[src/rtl/register_file_scoreboard_if.sv]
// Bus bundle for register_file_scoreboard: two read ports, the writeback
// port, the issue-stage reservation handshake, the busy count and the
// debug tap. Parameters must match the ones given to the register file.
interface register_file_scoreboard_if #(
  parameter int DATA_WIDTH = 8,
  parameter int ADDR_WIDTH = 4
);
  logic [ADDR_WIDTH-1:0] readAddress1;
  logic [ADDR_WIDTH-1:0] readAddress2;
  logic [DATA_WIDTH-1:0] readData1;
  logic [DATA_WIDTH-1:0] readData2;
  logic                  readBusy1;
  logic                  readBusy2;
  logic                  writeEnable;
  logic [ADDR_WIDTH-1:0] writeAddress;
  logic [DATA_WIDTH-1:0] writeData;
  logic                  reserveEnable;
  logic [ADDR_WIDTH-1:0] reserveAddress;
  logic                  reserveGrant;
  logic [ADDR_WIDTH:0]   busyCount;
  logic [ADDR_WIDTH-1:0] debugAddress;
  logic [DATA_WIDTH-1:0] debugData;

  // Register-file side.
  modport slave (
    input  readAddress1, readAddress2,
    output readData1, readData2, readBusy1, readBusy2,
    input  writeEnable, writeAddress, writeData,
    input  reserveEnable, reserveAddress,
    output reserveGrant, busyCount,
    input  debugAddress,
    output debugData
  );

  // Decode/issue and writeback side.
  modport master (
    output readAddress1, readAddress2,
    input  readData1, readData2, readBusy1, readBusy2,
    output writeEnable, writeAddress, writeData,
    output reserveEnable, reserveAddress,
    input  reserveGrant, busyCount,
    output debugAddress,
    input  debugData
  );
endinterface

[src/rtl/register_file_scoreboard.sv]
// Parametrised register file with two combinational read ports, one
// synchronous write port, optional write-to-read bypass and a per-register
// busy scoreboard. Register 0 is hardwired to zero and is never busy.
//
// Reservation handshake: reserveEnable is the request (valid) and
// reserveGrant the combinational acceptance (ready). A reservation is taken
// exactly on a rising edge where both are high; a refused request changes
// nothing and the issue stage holds reserveAddress and retries.
module register_file_scoreboard #(
  parameter int DATA_WIDTH = 8,
  parameter int ADDR_WIDTH = 4,
  parameter bit BYPASS     = 1'b1
) (
  input logic                        clock,
  input logic                        resetN,
  register_file_scoreboard_if.slave  bus
);

  localparam int DEPTH = 1 << ADDR_WIDTH;
  localparam logic [ADDR_WIDTH:0] COUNT_ONE = 1;

  logic [DATA_WIDTH-1:0] regs [DEPTH];
  logic [DEPTH-1:0]      busy;
  logic [DEPTH-1:0]      busy_next;
  logic [ADDR_WIDTH:0]   busy_count;
  logic                  write_hit;
  logic                  grant;
  logic                  reserve_hit;
  logic                  count_inc;
  logic                  count_dec;

  // A write to register 0 is dropped, so it never counts as a hit.
  assign write_hit = bus.writeEnable && (bus.writeAddress != '0);

  // A same-cycle write to the requested register frees it, so the new
  // producer may reserve it in that very cycle.
  assign grant = bus.reserveEnable &&
                 ((bus.reserveAddress == '0) ||
                  !busy[bus.reserveAddress] ||
                  (bus.writeEnable && (bus.writeAddress == bus.reserveAddress)));

  // Reserving register 0 is granted but leaves no trace.
  assign reserve_hit = grant && (bus.reserveAddress != '0);

  // Count moves only on real 0->1 / 1->0 transitions of busy bits; a write
  // and reserve to the same busy register leaves it busy and the count flat.
  assign count_inc = reserve_hit && !busy[bus.reserveAddress];
  assign count_dec = write_hit && busy[bus.writeAddress] &&
                     !(reserve_hit && (bus.reserveAddress == bus.writeAddress));

  // Next busy vector: writeback clears first, reservation sets last so the
  // new producer wins a same-address collision.
  always_comb begin
    busy_next = busy;
    if (write_hit)   busy_next[bus.writeAddress]   = 1'b0;
    if (reserve_hit) busy_next[bus.reserveAddress] = 1'b1;
  end

  // Register storage; reset clears every entry.
  always_ff @(posedge clock or negedge resetN) begin
    if (!resetN) begin
      for (int i = 0; i < DEPTH; i++) regs[i] <= '0;
    end else if (write_hit) begin
      regs[bus.writeAddress] <= bus.writeData;
    end
  end

  // Busy scoreboard and its population count.
  always_ff @(posedge clock or negedge resetN) begin
    if (!resetN) begin
      busy       <= '0;
      busy_count <= '0;
    end else begin
      busy <= busy_next;
      case ({count_inc, count_dec})
        2'b10:   busy_count <= busy_count + COUNT_ONE;
        2'b01:   busy_count <= busy_count - COUNT_ONE;
        default: busy_count <= busy_count;
      endcase
    end
  end

  // Read port 1: stored value, or the in-flight write when bypassing.
  always_comb begin
    bus.readData1 = '0;
    bus.readBusy1 = 1'b0;
    if (resetN) begin
      if (BYPASS && write_hit && (bus.writeAddress == bus.readAddress1)) begin
        bus.readData1 = bus.writeData;
        bus.readBusy1 = 1'b0;
      end else begin
        bus.readData1 = regs[bus.readAddress1];
        bus.readBusy1 = busy[bus.readAddress1];
      end
    end
  end

  // Read port 2: same behaviour as port 1.
  always_comb begin
    bus.readData2 = '0;
    bus.readBusy2 = 1'b0;
    if (resetN) begin
      if (BYPASS && write_hit && (bus.writeAddress == bus.readAddress2)) begin
        bus.readData2 = bus.writeData;
        bus.readBusy2 = 1'b0;
      end else begin
        bus.readData2 = regs[bus.readAddress2];
        bus.readBusy2 = busy[bus.readAddress2];
      end
    end
  end

  assign bus.reserveGrant = grant;
  assign bus.busyCount    = busy_count;
  // Debug tap always shows committed storage, never the bypass path.
  assign bus.debugData    = regs[bus.debugAddress];

endmodule
[src/flat_wrapper.sv]
// flat-port wrapper written by rule: the top's interface ports become plain ports
module register_file_scoreboard_flat 
#(
  parameter int DATA_WIDTH = 8,
  parameter int ADDR_WIDTH = 4,
  parameter bit BYPASS     = 1'b1
)
  (clock, resetN, bus_readAddress1, bus_readAddress2, bus_readData1, bus_readData2, bus_readBusy1, bus_readBusy2, bus_writeEnable, bus_writeAddress, bus_writeData, bus_reserveEnable, bus_reserveAddress, bus_reserveGrant, bus_busyCount, bus_debugAddress, bus_debugData);
  register_file_scoreboard_if #(.DATA_WIDTH(DATA_WIDTH), .ADDR_WIDTH(ADDR_WIDTH)) bus_i ();
  input logic clock;
  input logic resetN;
  input wire logic [$bits(bus_i.readAddress1)-1:0] bus_readAddress1;
  input wire logic [$bits(bus_i.readAddress2)-1:0] bus_readAddress2;
  output wire logic [$bits(bus_i.readData1)-1:0] bus_readData1;
  output wire logic [$bits(bus_i.readData2)-1:0] bus_readData2;
  output wire logic [$bits(bus_i.readBusy1)-1:0] bus_readBusy1;
  output wire logic [$bits(bus_i.readBusy2)-1:0] bus_readBusy2;
  input wire logic [$bits(bus_i.writeEnable)-1:0] bus_writeEnable;
  input wire logic [$bits(bus_i.writeAddress)-1:0] bus_writeAddress;
  input wire logic [$bits(bus_i.writeData)-1:0] bus_writeData;
  input wire logic [$bits(bus_i.reserveEnable)-1:0] bus_reserveEnable;
  input wire logic [$bits(bus_i.reserveAddress)-1:0] bus_reserveAddress;
  output wire logic [$bits(bus_i.reserveGrant)-1:0] bus_reserveGrant;
  output wire logic [$bits(bus_i.busyCount)-1:0] bus_busyCount;
  input wire logic [$bits(bus_i.debugAddress)-1:0] bus_debugAddress;
  output wire logic [$bits(bus_i.debugData)-1:0] bus_debugData;
  assign bus_i.readAddress1 = bus_readAddress1;
  assign bus_i.readAddress2 = bus_readAddress2;
  assign bus_readData1 = bus_i.readData1;
  assign bus_readData2 = bus_i.readData2;
  assign bus_readBusy1 = bus_i.readBusy1;
  assign bus_readBusy2 = bus_i.readBusy2;
  assign bus_i.writeEnable = bus_writeEnable;
  assign bus_i.writeAddress = bus_writeAddress;
  assign bus_i.writeData = bus_writeData;
  assign bus_i.reserveEnable = bus_reserveEnable;
  assign bus_i.reserveAddress = bus_reserveAddress;
  assign bus_reserveGrant = bus_i.reserveGrant;
  assign bus_busyCount = bus_i.busyCount;
  assign bus_i.debugAddress = bus_debugAddress;
  assign bus_debugData = bus_i.debugData;
  register_file_scoreboard #(.DATA_WIDTH(DATA_WIDTH), .ADDR_WIDTH(ADDR_WIDTH), .BYPASS(BYPASS)) u_core (.clock(clock), .resetN(resetN), .bus(bus_i));
endmodule
[config.mk]
export PLATFORM = asap7
export DESIGN_NAME = register_file_scoreboard_flat
export DESIGN_NICKNAME = d
export VERILOG_FILES = /design/src/rtl/register_file_scoreboard_if.sv /design/src/rtl/register_file_scoreboard.sv /design/src/flat_wrapper.sv
export SDC_FILE = /design/constraint.sdc
export NUM_CORES = 1
export LEC_CHECK = 0
export BUFFER_PORTS_ARGS = -buffer_cell BUFx2_ASAP7_75t_R
export CAP_MARGIN = 25
export CORE_AREA = 1.2 1.2 19.3 19.5
export CORNER = BC
export CTS_BUF_LIST = BUFx8_ASAP7_75t_R
export CTS_CLUSTER_SIZE = 25
export DETAILED_ROUTE_END_ITERATION = 8
export DIE_AREA = 0 0 20.5 20.7
export GPL_TIMING_DRIVEN = 0
export PLACE_DENSITY = 0.69
export SLEW_MARGIN = 15
export SYNTH_ARGS = -nofsm -noshare
export SYNTH_HDL_FRONTEND = slang
export SYNTH_SLANG_ARGS = --single-unit
[constraint.sdc]
# times in ps, capacitances in fF
create_clock -name clock -period 350 [get_ports clock]
set_clock_uncertainty 20 [all_clocks]
set_input_delay 0 -clock clock [delete_from_list [all_inputs] [get_ports clock]]
set_output_delay 0 -clock clock [all_outputs]
set_load 1 [all_outputs]
==> results of run 1 <==
-- sequential cells by signal, indices dropped and copies added, names as in the netlist --
register	count
u_core.busy	15
u_core.regs	120
u_core.bus.busyCount	5
-- kinds of logic after synthesis --
family | after synthesis | synth area share
xor gates and xnor gates | 15 | 0.0149
and+or+nand+nor | 443 | 0.242
AOI/OAI and AO/OA | 498 | 0.334
other | 1 | 0.000270
DFF | 140 | 0.328
buffers and inverters | 209 | 0.0784
adders and majority gates | 2 | 0.00252
-- power by group --
group | leakage [nW] | internal (mW) | switching [mW]
Combinational | 80.7 | 0.545 | 0.470
Clock | 3.81 | 0.278 | 0.259
Sequential | 16.6 | 0.735 | 0.196
-- timing repair --
action | 4_1_cts | 5_1_grt
hold buffers | 71 | 0
setup buffers | 7 | 1
hold endpoints to repair | 279 | 0
setup endpoints to repair | 1 | 1
resized for setup | 0 | 0
-- critical path, cell delays in order (launching register included) --
cell and delay (ps):
DFFASRHQNx1 52, AND2x2 22, AO211x2 16, AO32x1 31, OR4x2 40, AOI211x1 22, FAx1 22, INVx1 17
FAx1 19, INVx1 9, AND3x1 17, AO21x1 13, XNOR2x2 21
-- cells in the mapped netlist --
cell	n
NAND2x1	195
OA211x2	173
AO21x1	145
DFFASRHQNx1	140
BUFx2	105
INVx1	96
OA21x2	92
AND2x2	78
OR3x1	63
NOR2x1	58
AND3x1	36
OAI21x1	36
AO221x1	15
AO32x1	15
XNOR2x2	14
OAI22x1	13
AND4x1	4
AO211x2	4
BUFx3	4
BUFx6f	3
NOR3x1	3
FAx1	2
OA31x2	2
OR2x2	2
OR4x1	2
AO22x1	1
AOI211x1	1
AOI22x1	1
INVx2	1
NAND3x1	1
OR4x2	1
TIEHIx1	1
XNOR2x1	1
-- worst max path at each step --
| stage | from | slack, ps | depth (start not counted) | end |
|---|---|---|---|---|
| global route | u_core.busy[11] | 9 | 12 | u_core.bus.busyCount[3] |
| CTS | u_core.busy[11] | 2 | 12 | u_core.bus.busyCount[3] |
| global placement | u_core.busy[11] | -4 | 12 | u_core.bus.busyCount[3] |
| floorplan | u_core.busy[11] | 14 | 12 | u_core.bus.busyCount[3] |
| finish | u_core.busy[11] | 14 | 12 | u_core.bus.busyCount[3] |
| detailed placement | u_core.busy[11] | -6 | 12 | u_core.bus.busyCount[3] |
-- cell type report --
type / instances / area, um^2 / area share
well taps: 134 / 3.91 / 0.0209
repair buffers: 136 / 10.6 / 0.0565
inverters: 97 / 4.26 / 0.0228
plain buffers: 112 / 8.44 / 0.0451
tie cells: 140 / 6.12 / 0.0327
flip-flops and latches: 140 / 53.1 / 0.284
clock inverters: 12 / 1.04 / 0.00554
multi-input cells: 958 / 96.1 / 0.514
clock buffers: 20 / 3.50 / 0.0187
-- metal layers --
| metal | routed length, um | global-route usage | up-vias |
|---|---|---|---|
| M3 | 2550 | 0.290 | 1592 |
| M4 | 981 | 0.0711 | 181 |
| M1 | - | - | 5039 |
| M7 | 0 | 0 | - |
| M2 | 1760 | 0.352 | 8119 |
| M5 | 203 | 0.0407 | 4 |
| M6 | 1 | 0 | 0 |
==> results.md, run 1 <==
- Status: completed
- I/O Buffers: 55
- RSZ-0062 raised after global routing: false
- Total CTS buffers: 17
- GRT Util Overall: 0.153
- Final Cell Area: 187 um^2
- Via density: 8.54
- Die area: 424 um^2
- FF-to-FF path depth: 12
- Area contributors post-synth: DFFASRHQNx1, OA211x2, NAND2x1, AO21x1, OA21x2
- CP arrival: 350 ps
- Final Non-Filler Cells: 1749
- Final ANT Viol Nets: 0
- Area delta synth->final: 15.5%
- Relative slew margins: 0.577
- TritonCTS clock tree: built
- Die height: 20.7 um
- Row count: 67
- VDD IR max: 3.79 mV
- Nets: 1636
- Leading area contributor after synthesis: DFFASRHQNx1
- Estimated wirelength of the detail-placed design: 4100 um
- FMAX: 2980 MHz
- Min cycle time layout: 336 ps
- Router iterations before antenna repair: 4
- Clock slew at reported path FFs: 13 ps
- Proportion of layout cells with a drive suffix above 1: 0.401
- Place WS: -5.67 ps
- Least-Margin Pin Slew: 135 ps
- Setup violators final: 0
- DP Area: 177 um^2
- Final core utilization: 0.573
- Min Hold Slack: 3.02 ps
- Reg2reg start: u_core.busy[11]
- 1st-iter DRT viols: 572
- Most frequent cells in the layout: BUFx2, NAND2x1, OA211x2
- Vias in the first global route: 12300
- Final GP Congestion: 0.705
- # diodes: 0
- Die X: 20.5 um
- Cell count after synthesis: 1308
- Routed WL per cell: 3.14 um
- Crit Reg-Reg Endpoint: u_core.bus.busyCount[3]
- Final hold vios: 0
- Filler cells: 1891
- H-Tree Depth: 4
- Commonest non-fill, non-tap cell in the layout: BUFx2
- Final max-slew violation count: 0
- Yosys warns: 1
- Largest net degree at the start of global routing: 64
- Cell count after placement: 1638
- Library cells used by synthesis: 33
- DRC: 0
- Min-delay worst type: in -> async
- Clock buffer depth: 2
- Core ar.: 326 um^2
- Yosys top cell area share: 0.328
- Startpoint types: flop
- P per Cell Area: 13300 nW/um^2
- CP Capture Type: flop
- Total power draw: 2.48 mW
- Seq/Total Area, Yosys: 0.328
- Crit path kind: reg -> reg
- Worst-skew pair later-pin latency: 51 ps
- Routed wire length: 5500 um
- Synthesized cell area: 162 um^2
- Max_cap viols: 0
- Setup TNS: 0 ps
- Clock sinks: 140
- Routed vias: 14900
- I/O Pins: 64
- WP data required: 365 ps
- Syn avg cell area: 0.124 um^2
- CP Max Fanout: 4
- Final clock period utilization by the worst path: 0.959
- Register bit count reported by yosys: 140
- Pleak: 101 nW
- Global-route wire length before repair: 7730 um
- Initial Util: 0.496
- GRT overflow: 0
- Final worst slack: 14.3 ps
- Reg2Reg Setup Slack: 14 ps
- Root buffer cell: BUFx8
(Power assumes the default switching activity.)
==> run 2, diff against run 1 <==
--- a/config.mk
+++ b/config.mk
@@ -5,7 +5,6 @@
 export SDC_FILE = /design/constraint.sdc
 export NUM_CORES = 1
 export LEC_CHECK = 0
-export BUFFER_PORTS_ARGS = -buffer_cell BUFx2_ASAP7_75t_R
 export CAP_MARGIN = 25
 export CORE_AREA = 1.2 1.2 19.3 19.5
 export CORNER = BC
@@ -13,9 +12,9 @@
 export CTS_CLUSTER_SIZE = 25
 export DETAILED_ROUTE_END_ITERATION = 8
 export DIE_AREA = 0 0 20.5 20.7
+export DONT_BUFFER_PORTS = 1
 export GPL_TIMING_DRIVEN = 0
-export PLACE_DENSITY = 0.69
-export SLEW_MARGIN = 15
+export PLACE_DENSITY = 0.7
 export SYNTH_ARGS = -nofsm -noshare
 export SYNTH_HDL_FRONTEND = slang
 export SYNTH_SLANG_ARGS = --single-unit
==> constraint.sdc (replaced) <==
# times in ps, capacitances in fF
create_clock -name clock -period 280 [get_ports clock]
set_clock_uncertainty 20 [all_clocks]
set_input_delay 0 -clock clock [delete_from_list [all_inputs] [get_ports clock]]
set_output_delay 0 -clock clock [all_outputs]
set_load 1 [all_outputs]
==> run 2 against run 1 <==
Net effect: the flow now finishes with violations (hold timing, slew limit, setup timing); register-to-register slack got worse by 56 ps; final area fell by 0.77%; worst hold slack worse by 3.0 ps; largest cell class unchanged; highest routed layer unchanged.
==> results.md, run 2 (synthesized netlist as in run 1, its figures left out) <==
- Row count: 67
- Routed WL per cell: 3.22 um
- Setup TNS: -94.3 ps
- Startpoint types: flop
- WP data required: 296 ps
- I/O Buffers: 0
- VDD IR max: 5.54 mV
- CP arrival: 338 ps
- Vias in the first global route: 12300
- Most frequent cells in the layout: BUFx2, NAND2x1, OA211x2
- 1st-iter DRT viols: 546
- Clock sinks: 140
- Final worst slack: -42.0 ps
- GRT overflow: 0
- Total CTS buffers: 17
- Clock power share: 0.211
- Core ar.: 326 um^2
- TritonCTS clock tree: built
- Pleak: 100 nW
- Sequential power share: 0.379
- Min Hold Slack: -0.0246 ps
- CP Max Fanout: 3
- I/O Pins: 64
- GRT Util Overall: 0.156
- Router iterations before antenna repair: 4
- Status: finished, violations left
- Commonest non-fill, non-tap cell in the layout: BUFx2
- Clock slew at reported path FFs: 16 ps
- Final ANT Viol Nets: 0
- Switching share of power: 0.379
- Root buffer cell: BUFx8
- Clock buffer depth: 2
- Routed vias: 14800
- Relative slew margins: -0.815
- # diodes: 0
- Filler cells: 1863
- Final max-slew violation count: 87
- Setup violators final: 3
- Die X: 20.5 um
- Routed wire length: 5580 um
- P per Cell Area: 16600 nW/um^2
- Area delta synth->final: 14.6%
- Global-route wire length before repair: 7870 um
- Crit path kind: reg -> reg
- Max FFs per register: 120
- Min-delay worst type: in -> out
- NetSw: 1.17 mW
- Die area: 424 um^2
- CP Capture Type: flop
- H-Tree Depth: 4
- Final clock period utilization by the worst path: 1.15
- Worst-skew pair later-pin latency: 51 ps
- Final GP Congestion: 0.680
- Comb power frac: 0.410
- Estimated wirelength of the detail-placed design: 4050 um
- Proportion of layout cells with a drive suffix above 1: 0.395
- Largest Register: u_core.regs
- Via density: 8.51
- RSZ-0062 raised after global routing: true
- Failing checks: hold timing, slew limit, setup timing
- Total power draw: 3.07 mW
- Int Pwr: 1.91 mW
- Least-Margin Pin Slew: 581 ps
- Largest net degree at the start of global routing: 141
- Max_cap viols: 0
- Initial Util: 0.496
- FMAX: 3110 MHz
- Min cycle time layout: 322 ps
- Nets: 1621
- DRC: 0
- Final hold vios: 1
- Die height: 20.7 um
## run 2: changes by cell type in the layout (fill, tap and decap cells not counted), sizes merged
cell / before / now
INV: 109 / 112
BUF: 268 / 250
## run 2: cell type report
cell class	count	area (um^2)	share of cell area
tie cells	140	6.12	0.0330
plain buffers	112	8.50	0.0458
repair buffers	121	9.24	0.0498
well taps	134	3.91	0.0211
clock buffers	17	2.97	0.0160
clock inverters	15	1.37	0.00739
multi-input cells	958	96.1	0.518
inverters	97	4.26	0.0229
flip-flops and latches	140	53.1	0.286
## run 2: final timing paths
check | from | endpoint | slack (ps) | cells past startpoint
min in group asynchronous | resetN | u_core.bus.busyCount[1] | 13 | 7
worst min-delay path | bus_writeData[4] | bus_readData2[4] | -0.02 | 1
worst min register to register | u_core.bus.busyCount[4] | u_core.bus.busyCount[4] | 21 | 1
worst max-delay path | u_core.busy[3] | u_core.bus.busyCount[3] | -42 | 14
max in group asynchronous | resetN | u_core.regs[89] | 52 | 7
worst max register to register | u_core.busy[3] | u_core.bus.busyCount[3] | -42 | 14
## run 2: power groups by stage
stage	Combinational (mW)	Sequential (mW)	Clock [mW]
after floorplan	0.985	1.12	0
after CTS	1.24	1.15	0.649
after global placement	1.10	1.18	0
final	1.26	1.16	0.649
after detailed placement	1.11	1.18	0
after global routing	1.30	1.17	0.673
## run 2: metrics by stage
stage	instances	setup slack (ps)	hold WS, ps	area, um^2	util
final	1734	-42.0	-0.0246	186	0.569
after global routing	1734	-51.6	0.404	186	0.569
after CTS	1733	-41.8	0.173	185	0.568
after detailed placement	1581	-70.8	-28.7	172	0.527
after global placement	1581	-68.4	-28.9	172	0.527
after floorplan	1447	-52.5	-36.9	168	-
## run 2: timing repair
| item | in CTS | in global routing |
|---|---|---|
| cloned | 0 | 1 |
| endpoints found under the hold margin | 280 | 3 |
| setup buffers | 15 | 0 |
| hold buffers | 105 | 1 |
| pin swaps | 9 | 6 |
| setup endpoints to repair | 5 | 7 |
## run 2: critical path, cell delays in order, from the launching register on
cell         delay (ps)
DFFASRHQNx1          48
BUFx3                19
NAND2x1               6
OA211x2              23
NOR3x1               11
OR4x1                26
AND2x2               17
AOI211x1             19
FAx1                 20
INVx1                18
FAx1                 18
INVx1                10
AND3x1               18
AO21x1               13
XNOR2x2              21
## run 2: metal layers
metal  track usage  up-vias  wire length [um]
M2           0.355     8048              1780
M3           0.301     1530              2610
M5          0.0298        8               156
M1               -     5007                 -
M7               0        -                 0
M6               0        0                 5
M4          0.0781      164              1030
==> run 3, diff against run 2 <==
--- a/config.mk
+++ b/config.mk
@@ -8,12 +8,10 @@
 export CAP_MARGIN = 25
 export CORE_AREA = 1.2 1.2 19.3 19.5
 export CORNER = BC
-export CTS_BUF_LIST = BUFx8_ASAP7_75t_R
 export CTS_CLUSTER_SIZE = 25
 export DETAILED_ROUTE_END_ITERATION = 8
 export DIE_AREA = 0 0 20.5 20.7
 export DONT_BUFFER_PORTS = 1
-export GPL_TIMING_DRIVEN = 0
 export PLACE_DENSITY = 0.7
 export SYNTH_ARGS = -nofsm -noshare
 export SYNTH_HDL_FRONTEND = slang
==> run 3 against run 2 <==
Net effect: the flow still finishes with violations (hold timing, slew limit, setup timing); first-iteration DRC count up 6.6%; combinational power down 4%; register-to-register slack better by 2 ps; critical path depth down 1; flip-flop and latch count unchanged; clock power up 16%; core utilization up 0.84 points.
==> results.md, run 3 (synthesized netlist as in run 1, its figures left out) <==
- Most frequent cells in the layout: BUFx2, NAND2x1, OA211x2
- Largest net degree at the start of global routing: 140
- GRT Util Overall: 0.141
- I/O Pins: 64
- 1st-iter DRT viols: 582
- Via density: 8.33
- Final hold vios: 5
- Largest Register: u_core.regs
- Global-route wire length before repair: 7320 um
- Clock sinks: 140
- Initial Util: 0.496
- RSZ-0062 raised after global routing: true
- Max_cap viols: 0
- Max FFs per register: 120
- Routed vias: 14700
- WP data required: 308 ps
- Failing checks: hold timing, slew limit, setup timing
- H-Tree Depth: 4
- CP Max Fanout: 3
- Min Hold Slack: -0.827 ps
- Router iterations before antenna repair: 4
- Worst-skew pair later-pin latency: 64 ps
- Pleak: 104 nW
- Nets: 1648
- Relative slew margins: -0.167
- Setup TNS: -187 ps
- Proportion of layout cells with a drive suffix above 1: 0.404
- Row count: 67
- VDD IR max: 4.80 mV
- Routed WL per cell: 2.86 um
- Final core utilization: 0.577
- Estimated wirelength of the detail-placed design: 2850 um
- Startpoint types: flop
- Final Non-Filler Cells: 1759
- Clock slew at reported path FFs: 12 ps
- Final ANT Viol Nets: 0
- Clock buffer depth: 2
- CP arrival: 348 ps
- P per Cell Area: 16400 nW/um^2
- Crit path kind: reg -> reg
- Final clock period utilization by the worst path: 1.14
- Total CTS buffers: 17
- Final max-slew violation count: 48
- # diodes: 0
- Vias in the first global route: 12400
- Final GP Congestion: 0.587
- Cell count after placement: 1502
- Filler cells: 1778
- Min-delay worst type: in -> out
- FMAX: 3130 MHz
- TritonCTS clock tree: built
- Root buffer cell: BUFx4
- Routed wire length: 5020 um
- I/O Buffers: 0
- DRC: 0
- GRT overflow: 0
- Final worst slack: -39.8 ps
- CP Capture Type: flop
- Core ar.: 326 um^2
- Die height: 20.7 um
- Min cycle time layout: 320 ps
- Area delta synth->final: 16.3%
- Commonest non-fill, non-tap cell in the layout: BUFx2
- Status: finished, violations left
- Setup violators final: 12
- Die area: 424 um^2
- Least-Margin Pin Slew: 374 ps
- Die X: 20.5 um
## run 3: cell count changes in the layout (fill, tap and decap cells not counted), sizes merged
| cell | previous run | this run |
|---|---|---|
| BUF | 250 | 281 |
| INV | 112 | 106 |
## run 3: per-layer routing
layer	up-vias	part of all wire	global-route usage	wire length [um]
M2	7981	0.31	0.327	1560
M7	-	0	0	0
M1	5061	-	-	-
M4	148	0.18	0.0560	919
M3	1463	0.48	0.276	2390
M6	0	0.00080	0	4
M5	8	0.029	0.0307	147
## run 3: path summary, 6_finish.rpt
check	end	cells past startpoint	slack (ps)	startpoint
max	u_core.bus.busyCount[3]	13	-40	u_core.busy[11]
min	bus_readData1[5]	1	-0.8	bus_writeData[5]
max reg2reg	u_core.bus.busyCount[3]	13	-40	u_core.busy[11]
min reg2reg	u_core.bus.busyCount[4]	1	20	u_core.bus.busyCount[4]
max in group asynchronous	u_core.regs[12]	9	125	resetN
min in group asynchronous	u_core.bus.busyCount[1]	8	5	resetN
## run 3: where the power goes
group / switching [mW] / internal [mW]
sequential: 0.209 / 0.920
combinational: 0.503 / 0.711
clock: 0.327 / 0.425
total: 1.04 / 2.06
## run 3: final cells by class
class,instances,area (um^2),area share
clock buffer,21,4.08,0.0217
clock inverter,9,0.758,0.00403
inverter,97,4.26,0.0226
multi-input combinational,958,96.1,0.510
sequential,140,53.1,0.282
tap,134,3.91,0.0208
tie,140,6.12,0.0325
timing repair buffer,260,20.0,0.106
## run 3: critical path, stage by stage, from the launching register on
cell and delay, ps:
DFFASRHQNx1 46, AND2x2 19, AO21x1 17, AO21x1 17
OR4x1 29, AND2x2 19, AOI211x1 18, FAx1 19
INVx1 18, FAx1 18, INVx1 10, AND3x1 18
AO21x1 13, XNOR2x2 21
## run 3: what timing repair did
action	4_1_cts	5_1_grt
endpoints found under the setup margin	3	8
setup buffers	1	3
hold buffers	221	2
pin swaps	1	0
endpoints found under the hold margin	280	47
## run 3: through the flow
| stage | area [um^2] | hold slack (ps) | power (mW) | worst slack, ps |
|---|---|---|---|---|
| 2_1_floorplan | 168 | -36.9 | 2.11 | -52.5 |
| 3_3_place_gp | 166 | -28.7 | 2.16 | -27.5 |
| 3_5_place_dp | 166 | -28.8 | 2.17 | -33.0 |
| 4_1_cts | 188 | 0.0519 | 3.06 | -37.8 |
| 5_1_grt | 188 | 0.557 | 3.17 | -50.6 |
| 6_report | 188 | -0.827 | 3.09 | -39.8 |
